**src/rtl/mult35_issue_collect_pkg.sv**
```systemverilog
// Shared constants, result record and helpers for the multiplier issue/collect wrapper.
package mult35_issue_collect_pkg;

  localparam int unsigned W_DEF       = 35;
  localparam int unsigned MUL_LAT_DEF = 17;
  localparam int unsigned TAG_W_DEF   = 4;

  typedef struct packed {
    logic [2*W_DEF-1:0] prod;
    logic [TAG_W_DEF-1:0] tag;
  } result_t;

  // Ceiling log2; clog2(1) == 0.
  function automatic int unsigned clog2(input int unsigned value);
    int unsigned res;
    longint unsigned v;
    res = 0;
    v   = 1;
    while (v < longint'(value)) begin
      v   = v << 1;
      res = res + 1;
    end
    return res;
  endfunction

endpackage

```
**src/rtl/sync_fifo_ff.sv**
```systemverilog
// Flop-based synchronous FIFO with level output; push into a full FIFO succeeds only with a pop.
module sync_fifo_ff
  import mult35_issue_collect_pkg::*;
#(
  parameter int unsigned Width = 8,
  parameter int unsigned Depth = 4
) (
  input  logic                        clk_i,
  input  logic                        rst_i,
  input  logic                        push_i,
  input  logic [Width-1:0]            wdata_i,
  input  logic                        pop_i,
  output logic [Width-1:0]            rdata_o,
  output logic                        empty_o,
  output logic                        full_o,
  output logic [clog2(Depth+1)-1:0]   level_o
);

  localparam int unsigned LvlW = clog2(Depth + 1);
  localparam int unsigned PtrW = (clog2(Depth) > 0) ? clog2(Depth) : 1;

  logic [Width-1:0] mem_q [Depth];
  logic [PtrW-1:0]  wptr_q, wptr_d;
  logic [PtrW-1:0]  rptr_q, rptr_d;
  logic [LvlW-1:0]  level_q, level_d;
  logic             do_push, do_pop;

  // Pointers wrap explicitly so non-power-of-two depths work.
  function automatic logic [PtrW-1:0] ptr_inc(input logic [PtrW-1:0] ptr);
    return (ptr == PtrW'(Depth - 1)) ? '0 : ptr + 1'b1;
  endfunction

  assign empty_o = (level_q == '0);
  assign full_o  = (level_q == LvlW'(Depth));
  assign do_pop  = pop_i & ~empty_o;
  assign do_push = push_i & (~full_o | do_pop);
  assign rdata_o = mem_q[rptr_q];
  assign level_o = level_q;

  always_comb begin
    wptr_d  = wptr_q;
    rptr_d  = rptr_q;
    level_d = level_q;
    if (do_push) wptr_d = ptr_inc(wptr_q);
    if (do_pop)  rptr_d = ptr_inc(rptr_q);
    unique case ({do_push, do_pop})
      2'b10:   level_d = level_q + 1'b1;
      2'b01:   level_d = level_q - 1'b1;
      default: level_d = level_q;
    endcase
  end

  always_ff @(posedge clk_i) begin
    if (rst_i) begin
      wptr_q  <= '0;
      rptr_q  <= '0;
      level_q <= '0;
    end else begin
      wptr_q  <= wptr_d;
      rptr_q  <= rptr_d;
      level_q <= level_d;
    end
  end

  always_ff @(posedge clk_i) begin
    if (do_push) mem_q[wptr_q] <= wdata_i;
  end

endmodule

```
**src/rtl/mult35_issue_collect.sv**
```systemverilog
// Flow-control wrapper around a fixed-latency 35x35 multiplier: credit-based issue, tagged
// delay line tracking each operation, and a result FIFO that absorbs consumer back-pressure.
module mult35_issue_collect
  import mult35_issue_collect_pkg::*;
#(
  parameter int unsigned W       = W_DEF,
  parameter int unsigned MUL_LAT = MUL_LAT_DEF,
  parameter int unsigned DEPTH   = 32,
  parameter int unsigned TAG_W   = TAG_W_DEF
) (
  input  logic                        CLK,
  input  logic                        RST,
  input  logic                        IN_VALID,
  output logic                        IN_READY,
  input  logic [W-1:0]                IN_A,
  input  logic [W-1:0]                IN_B,
  input  logic [TAG_W-1:0]            IN_TAG,
  output logic [W-1:0]                MUL_A,
  output logic [W-1:0]                MUL_B,
  input  logic [2*W-1:0]              MUL_P,
  output logic                        OUT_VALID,
  input  logic                        OUT_READY,
  output logic [2*W-1:0]              OUT_PROD,
  output logic [TAG_W-1:0]            OUT_TAG,
  output logic [clog2(DEPTH+1)-1:0]   LEVEL,
  output logic                        OVF_ERR
);

  localparam int unsigned LvlW = clog2(DEPTH + 1);
  localparam int unsigned InfW = clog2(MUL_LAT + 2);
  localparam int unsigned SumW = ((LvlW > InfW) ? LvlW : InfW) + 1;

  logic [W-1:0]     mul_a_q, mul_a_d;
  logic [W-1:0]     mul_b_q, mul_b_d;
  logic [MUL_LAT:0] vld_q, vld_d;
  logic [TAG_W-1:0] tag_q [MUL_LAT+1];
  logic [TAG_W-1:0] tag_d [MUL_LAT+1];
  logic [InfW-1:0]  inflight_q, inflight_d;
  logic             ovf_q, ovf_d;
  logic             accept, capture, pop;
  logic             fifo_empty, fifo_full;
  logic [SumW-1:0]  credit_used;
  result_t          wr_rec, rd_rec;

  // Credits count both in-flight ops and stored results, from registers only, so a capture
  // always finds room regardless of what the consumer does.
  assign credit_used = SumW'(inflight_q) + SumW'(LEVEL);
  assign IN_READY    = ~RST & (credit_used < SumW'(DEPTH));
  assign accept      = IN_VALID & IN_READY;
  assign capture     = vld_q[MUL_LAT];
  assign OUT_VALID   = ~fifo_empty;
  assign pop         = OUT_VALID & OUT_READY;

  always_comb begin
    mul_a_d    = mul_a_q;
    mul_b_d    = mul_b_q;
    inflight_d = inflight_q;
    ovf_d      = ovf_q | (capture & fifo_full & ~pop);
    if (accept) begin
      mul_a_d = IN_A;
      mul_b_d = IN_B;
    end
    vld_d    = {vld_q[MUL_LAT-1:0], accept};
    tag_d[0] = IN_TAG;
    for (int unsigned i = 1; i <= MUL_LAT; i++) begin
      tag_d[i] = tag_q[i-1];
    end
    unique case ({accept, capture})
      2'b10:   inflight_d = inflight_q + 1'b1;
      2'b01:   inflight_d = inflight_q - 1'b1;
      default: inflight_d = inflight_q;
    endcase
  end

  always_ff @(posedge CLK) begin
    if (RST) begin
      mul_a_q    <= '0;
      mul_b_q    <= '0;
      vld_q      <= '0;
      inflight_q <= '0;
      ovf_q      <= 1'b0;
      for (int unsigned i = 0; i <= MUL_LAT; i++) begin
        tag_q[i] <= '0;
      end
    end else begin
      mul_a_q    <= mul_a_d;
      mul_b_q    <= mul_b_d;
      vld_q      <= vld_d;
      inflight_q <= inflight_d;
      ovf_q      <= ovf_d;
      for (int unsigned i = 0; i <= MUL_LAT; i++) begin
        tag_q[i] <= tag_d[i];
      end
    end
  end

  assign wr_rec = '{prod: MUL_P, tag: tag_q[MUL_LAT]};

  sync_fifo_ff #(
    .Width ($bits(result_t)),
    .Depth (DEPTH)
  ) u_fifo (
    .clk_i   (CLK),
    .rst_i   (RST),
    .push_i  (capture),
    .wdata_i (wr_rec),
    .pop_i   (pop),
    .rdata_o (rd_rec),
    .empty_o (fifo_empty),
    .full_o  (fifo_full),
    .level_o (LEVEL)
  );

  assign MUL_A    = mul_a_q;
  assign MUL_B    = mul_b_q;
  assign OUT_PROD = rd_rec.prod;
  assign OUT_TAG  = rd_rec.tag;
  assign OVF_ERR  = ovf_q;

endmodule

```
**config.mk**
```make
export PLATFORM = ihp-sg13g2
export DESIGN_NAME = mult35_issue_collect
export DESIGN_NICKNAME = d
export VERILOG_FILES = /design/src/rtl/mult35_issue_collect_pkg.sv /design/src/rtl/sync_fifo_ff.sv /design/src/rtl/mult35_issue_collect.sv
export SDC_FILE = /design/constraint.sdc
export NUM_CORES = 2
export LEC_CHECK = 0
export ABC_AREA = 1
export BUFFER_PORTS_ARGS = -buffer_cell sg13g2_buf_1
export CORE_MARGIN = 20
export CORE_UTILIZATION = 35
export DETAILED_ROUTE_END_ITERATION = 7
export GPL_TIMING_DRIVEN = 0
export HOLD_SLACK_MARGIN = 0.05
export PLACE_DENSITY_LB_ADDON = 0.15
export SKIP_LAST_GASP = 1
export SYNTH_ARGS = -nofsm -noshare
export SYNTH_HDL_FRONTEND = slang
export SYNTH_HIERARCHICAL = 1
export SYNTH_SLANG_ARGS = --single-unit
```
**constraint.sdc**
```tcl
create_clock -name CLK -period 2.05 [get_ports CLK]
set_clock_uncertainty 0.2 [all_clocks]
set_input_delay 0.41 -clock CLK [delete_from_list [all_inputs] [get_ports CLK]]
set_output_delay 0.41 -clock CLK [all_outputs]
set_load 0.01 [all_outputs]
```
**After elaboration in Yosys (flattened, before gate mapping)**

Memory sizes are Yosys's and may differ from the RTL's. A register that Yosys moved wholly into a read port is not among the register bits.
Index checks and enable logic that the tools add are counted.

- Bits in latches: 0
- Input bits: 148
- Bits in read-only memories: 0
- Memories: 2
- Bits in writable memories: 2440
- Word-level logic and storage cells: 88
- Register bits: 110

- Bitwise gates (word level): 31
- Equality and inequality tests: 7
- Reduce and logical (&&, ||, !) cells: 3
- Multipliers: 0
- Divide/modulo/power cells: 0
- $add $sub $neg: 7
- $lt $le $gt $ge: 1
- Muxes and demuxes: 29
- Shift-type cells: 0

Memory list:

| memory | depth | bits a word | read ports | clocked after memory_dff | write ports | line | source |
|---|---|---|---|---|---|---|---|
| u_fifo.mem_q | 32 | 74 | 1 | 1 | 1 | sync_fifo_ff.sv:22 | `logic [Width-1:0] mem_q [Depth];` |
| tag_q | 18 | 4 | 18 | 0 | 18 | mult35_issue_collect.sv:36 | `logic [TAG_W-1:0] tag_q [MUL_LAT+1];` |

Operators with widths:

| kind | number |
|---|---|
| $mux W4 | 18 |
| $mux W5 | 4 |
| $or A1 B1 Y1 | 20 |
| $add A5 B1 Y5 const B | 3 |
| $pmux W6 S2 | 1 |
| $eq A5 B5 Y1 const B | 2 |
| $pmux W5 S2 | 1 |
| $add A5 B6 Y7 | 1 |
| $and A1 B1 Y1 | 7 |
| $lt A7 B6 Y1 const B | 1 |
| $add A6 B1 Y6 const B | 1 |
| $eq A6 B6 Y1 const B | 1 |
| $logic_not A6 Y1 | 1 |
| $sub A6 B1 Y6 const B | 1 |
| $mux W1 | 5 |
| $sub A5 B1 Y5 const B | 1 |
| $eq A2 B1 Y1 const B | 2 |
| $eq A2 B2 Y1 const B | 2 |
| $not A1 Y1 | 4 |
| $reduce_bool A2 Y1 | 2 |

**Logic depth before layout (Yosys ltp)**

- Depth in word-level cells: 8
- Depth in mapped cells: 18

**By module**

The synthesis kept the hierarchy.

Modules (own cells, without submodules):

| module | sequential area each (um^2) | instances | cells each | area each (um^2) |
|---|---|---|---|---|
| sync_fifo_ff | 117034.2 | 1 | 12634 | 214574.0 |
| mult35_issue_collect | 8132.1 | 1 | 566 | 11416.2 |

**Least setup slack after synthesis**

OpenSTA, ideal clock, no wires.

- Path type: register -> register
- From: reg u_fifo.level_q[2] (netlist: u_fifo/level_o[2])
- To: mem u_fifo/mem_q[3][53] (netlist bit)
- Stages on the path, launching flop included: 18
- Path slack: 261 ps
- Required time: 1722 ps
- Setup time: 128 ps
- Clock period less this slack: 1789 ps
- Arrival: 1461 ps
- Path through: dfrbpq_1 buf_8 nor2_2 nand3_1 buf_2 inv_1 nor2b_1 nand2b_2 nand2_2 inv_4 nand2_2 nor2_2 buf_8 nand2_2 buf_16 buf_8 buf_16 o21ai_1

- Word-level cells in the longest chain between the ends: 8

Ends and longest elaborated chain:

| element | line | source |
|---|---|---|
| start: declaration | sync_fifo_ff.sv:25 | `logic [LvlW-1:0] level_q, level_d;` |
| start signal: assignment | sync_fifo_ff.sv:61 | `level_q <= level_d;` |
| $logic_not A6 Y1 | sync_fifo_ff.sv:33 | `assign empty_o = (level_q == '0);` |
| named net fifo_empty | mult35_issue_collect.sv:41 | `logic fifo_empty, fifo_full;` |
| $not A1 Y1 | mult35_issue_collect.sv:51 | `assign OUT_VALID = ~fifo_empty;` |
| $and A1 B1 Y1 | mult35_issue_collect.sv:52 | `assign pop = OUT_VALID & OUT_READY;` |
| named net pop | mult35_issue_collect.sv:40 | `logic accept, capture, pop;` |
| $and A1 B1 Y1 | sync_fifo_ff.sv:35 | `assign do_pop = pop_i & ~empty_o;` |
| $or A1 B1 Y1 | sync_fifo_ff.sv:36 | `assign do_push = push_i & (~full_o \| do_pop);` |
| $and A1 B1 Y1 | sync_fifo_ff.sv:36 |  |
| $mux W1 | sync_fifo_ff.sv:66 | `if (do_push) mem_q[wptr_q] <= wdata_i;` |
| $mux W1 (not written as such) | sync_fifo_ff.sv:66 |  |
| end: declaration | sync_fifo_ff.sv:22 |  |

The timed path passes the listed nets, and every way through them passes these cells.

==> reports/metrics.cfg <==
[outcome]
outcome = finished with violations
failed_checks = max-fanout violations, negative setup slack

[hold_path]
hold_class = reg2reg

[setup_path]
max_stage_delay_ps = 780
critical-path-top-cell-by-count = sg13g2_buf_4
worstPathCellList = buf_2 > inv_1 > buf_4 > buf_4 > buf_8 > buf_4 > buf_4 > buf_2 > buf_4 > nand2b_1 > o21ai_1 > buf_2
worstSetupPathType = reg2out
crit_fanout = 8
cp.buffers_inverters = 10
arrival_ps = 3480
critPathSlowestCell = sg13g2_o21ai_1
endpoint_kind = output pin
cpLargestDelayFamily = buffers and inverters
critPathRequiredTime_ps = 1440
worst_setup_path_start_kind = register

[finish]
final_layout_size_suffix_gt1_share_pct = 12.4
postLayoutCellArea_um2 = 292000
flow.area_growth_from_synthesis_pct = 29.0
layoutNonFillerInstCount = 18100
finalNetCount = 18100
fillerInstances = 37800

[die]
core_um2 = 640000
die_w_um = 844
die_height_um = 844
rows = 211
design.die.area_um2 = 712000
well_tap_count = 0
start_util_pct = 35.3
pin_count = 301

[sta]
number_of_max_fanout_violations_in_the_final_report = 38
final.hold.worst_slack_ps = 54.3
worstMarginPinSlew_ps = 1180
final.setup.tns_ps = -1440320
timing.final.hold_violations = 0
max_clock_freq_mhz = 244
final-setup-viol-count = 2425
finalCriticalPeriod_ps = 4090
rsz_0062_raised_after_global_routing = yes
final_max_slew_viol_count = 0
timing.final.crit_share_pct = 200
worst_slew_margin_rel_pct = 52.8
worst_slack_ps = -2040

[synth]
yosys.cell_count.top_type = sg13g2_nand2_1
synth.largest_area_cell = sg13g2_dfrbpq_1
seq_area_frac_synth_pct = 55.4
post_synth.cell_area_avg_um2 = 17.1
synth_warn = 4
flop_and_latch_count_out_of_synthesis = 2555
post_synth_inst_count = 13200
netlist.area_leader.share_pct = 55.4
netlist_top_cells_count = 2985 x sg13g2_nand2_1, 2959 x sg13g2_o21ai_1, 2555 x sg13g2_dfrbpq_1
synth-main-ff-cell = sg13g2_dfrbpq_1
synth_top_cells_by_area = sg13g2_dfrbpq_1 55%, sg13g2_o21ai_1 12%, sg13g2_nand2_1 9.6%
ys_types = 35
synth.cell_area_um2 = 226000

[route]
ant_nets = 0
drcViolationCount = 0
detail_route.wl_per_cell_um = 72.8
routed_via_density = 7.50
vias = 136000
detail_route.iter0.violations = 23600
routed_wirelength_mm = 1320
drt_pre_antenna_iters = 5

[clock_network]
htree_num_levels = 6
tritoncts.num_buffers = 389
insertion_delay_ps = 520
cts_max_path_buffers = 4
clock_root_buffer = sg13g2_buf_16
cts.clk_slew.worst_paths_ps = 20
tritoncts_clock_tree = done
clock-sinks = 2555

[global_route]
grt_start_max_net_pins = 17
grt_pass1_vias = 114000
grt_first_pass_wirelength_mm = 1580
total_grt_usage_pct = 22.7
antenna_found_initial = 109
global_route.overflow_total = 0

[power]
vdd.ir_drop.worst_uv = 14100
leakage_nw = 23700
p_per_area_nw_per_um2 = 392
post-layout-total-power_mw = 114

[placed_design]
dp_cells = 17300
placement.io_buffers = 300
routabilityCongestion = 0.685
place_area_um2 = 256000
place_hpwl_mm = 1070

[flow_run]
maxCapViolCount = 0

## report_power, final
group | internal, mW | switching (mW)
Sequential | 67.7 | 0.0416
Clock | 27.7 | 16.8
Combinational | 0.386 | 1.81
## layout make-up
type,count,area [um2],area share [%]
antenna,128,697,0.239
sequential,2555,125000,42.9
buffer,1329,26000,8.93
tie,2555,18500,6.36
timing repair buffer,1823,22700,7.79
inverter,515,2840,0.976
clock buffer,390,17700,6.07
multi-input combinational,8797,77900,26.7
## final timing paths
check,from,to,slack [ps],depth (start not counted)
hold / removal,tag_q[16][0],tag_q[17][0],50,1
setup reg to reg,u_fifo/level_o[3],u_fifo/mem_q[2][62],-1110,16
hold reg to reg,tag_q[16][0],tag_q[17][0],50,1
setup / recovery,register,OUT_PROD[2],-2040,12
## worst register-to-register path: cells and delay by family, from the launching register on
family / cells / stage delay [ps]
compound gates: 1 / 150
buf+inv: 8 / 1500
flops: 1 / 190
simple gates: 7 / 960
## cell families (layout without fill, tap and decap cells)
| family | count (synthesis) | count (layout) | synth area share (%) |
|---|---|---|---|
| XOR/XNOR | 12 | 12 | 0.0771 |
| flip-flops | 2555 | 2555 | 55.4 |
| other | 2 | 2683 | 0.00642 |
| AND/OR/NAND/NOR | 4075 | 4075 | 14.0 |
| AO/OA/AOI/OAI | 4654 | 4654 | 19.6 |
| buffers and inverters | 1846 | 4057 | 10.5 |
| multiplexers | 56 | 56 | 0.450 |
## timing repair
action                     4_1_cts  5_1_grt
setup endpoints to repair     2446     2486
setup buffers                   61      113
gates cloned                     0        0
hold endpoints to repair       151        4
resized for setup             1440      556
pin swaps                      103      175
hold buffers                   121        4
## state kept, by name, summed over array words and instances (netlist names), named ones only
register / flops
u_fifo/wptr_q: 5
vld_q: 18
tag_q: 72
inflight_q: 5
u_fifo/rptr_q: 5
u_fifo/mem_q: 2368
u_fifo/level_o: 6
MUL_B: 35
MUL_A: 35
OVF_ERR: 1
## metal layers
layer | up-vias | wire length (um) | global-route usage (%)
Metal1 | 53900 | - | -
Metal2 | 64600 | 442000 | 43.0
Metal3 | 14200 | 587000 | 39.1
Metal4 | 3038 | 217000 | 6.93
Metal5 | - | 70900 | 2.17
## per-stage QoR
stage                     utilization (%)  setup slack [ps]
after global routing                 45.4             -1980
after global placement               38.5             -2550
final                                45.5             -2040
after floorplan                         -               261
after detailed placement             39.9             -3760
after CTS                            44.5             -1950
## cells in the final DEF, fill, tap and decap left out, types with 2 or more instances in the layout
cell type             synthesis  routed
sg13g2_nor2b_1              119     118
sg13g2_nor3_1               129      92
sg13g2_nand3_1              304     304
sg13g2_buf_4                224     322
sg13g2_a21o_1               143     142
sg13g2_mux2_1                56      56
sg13g2_dfrbpq_2               0       7
sg13g2_or2_1                  5       5
sg13g2_inv_8                  0       2
sg13g2_nand2_2               72      85
sg13g2_inv_1                506     506
sg13g2_tiehi                  2    2555
sg13g2_nor2_1                58      58
sg13g2_nand3b_1              11      11
sg13g2_a21oi_1             1206    1130
sg13g2_buf_8                422     715
sg13g2_dfrbpq_1            2555    2548
sg13g2_nor2b_2                2       3
sg13g2_nor3_2                 8      45
sg13g2_nand2b_1             345     344
sg13g2_a21oi_2                2      78
sg13g2_nand2_1             2985    2972
sg13g2_nor2_2                 4       4
sg13g2_a221oi_1             232     232
sg13g2_nand2b_2               2       3
sg13g2_buf_16                57     657
sg13g2_and2_1                29      29
sg13g2_a22oi_1              112     112
sg13g2_inv_2                  8       6
sg13g2_buf_2                291     303
sg13g2_xnor2_1               11      11
sg13g2_buf_1                337    1420
sg13g2_dlygate4sd3_1          0     125
sg13g2_antennanp              0     128
sg13g2_o21ai_1             2959    2959
Note: power is estimated with default switching activity, not from simulation.
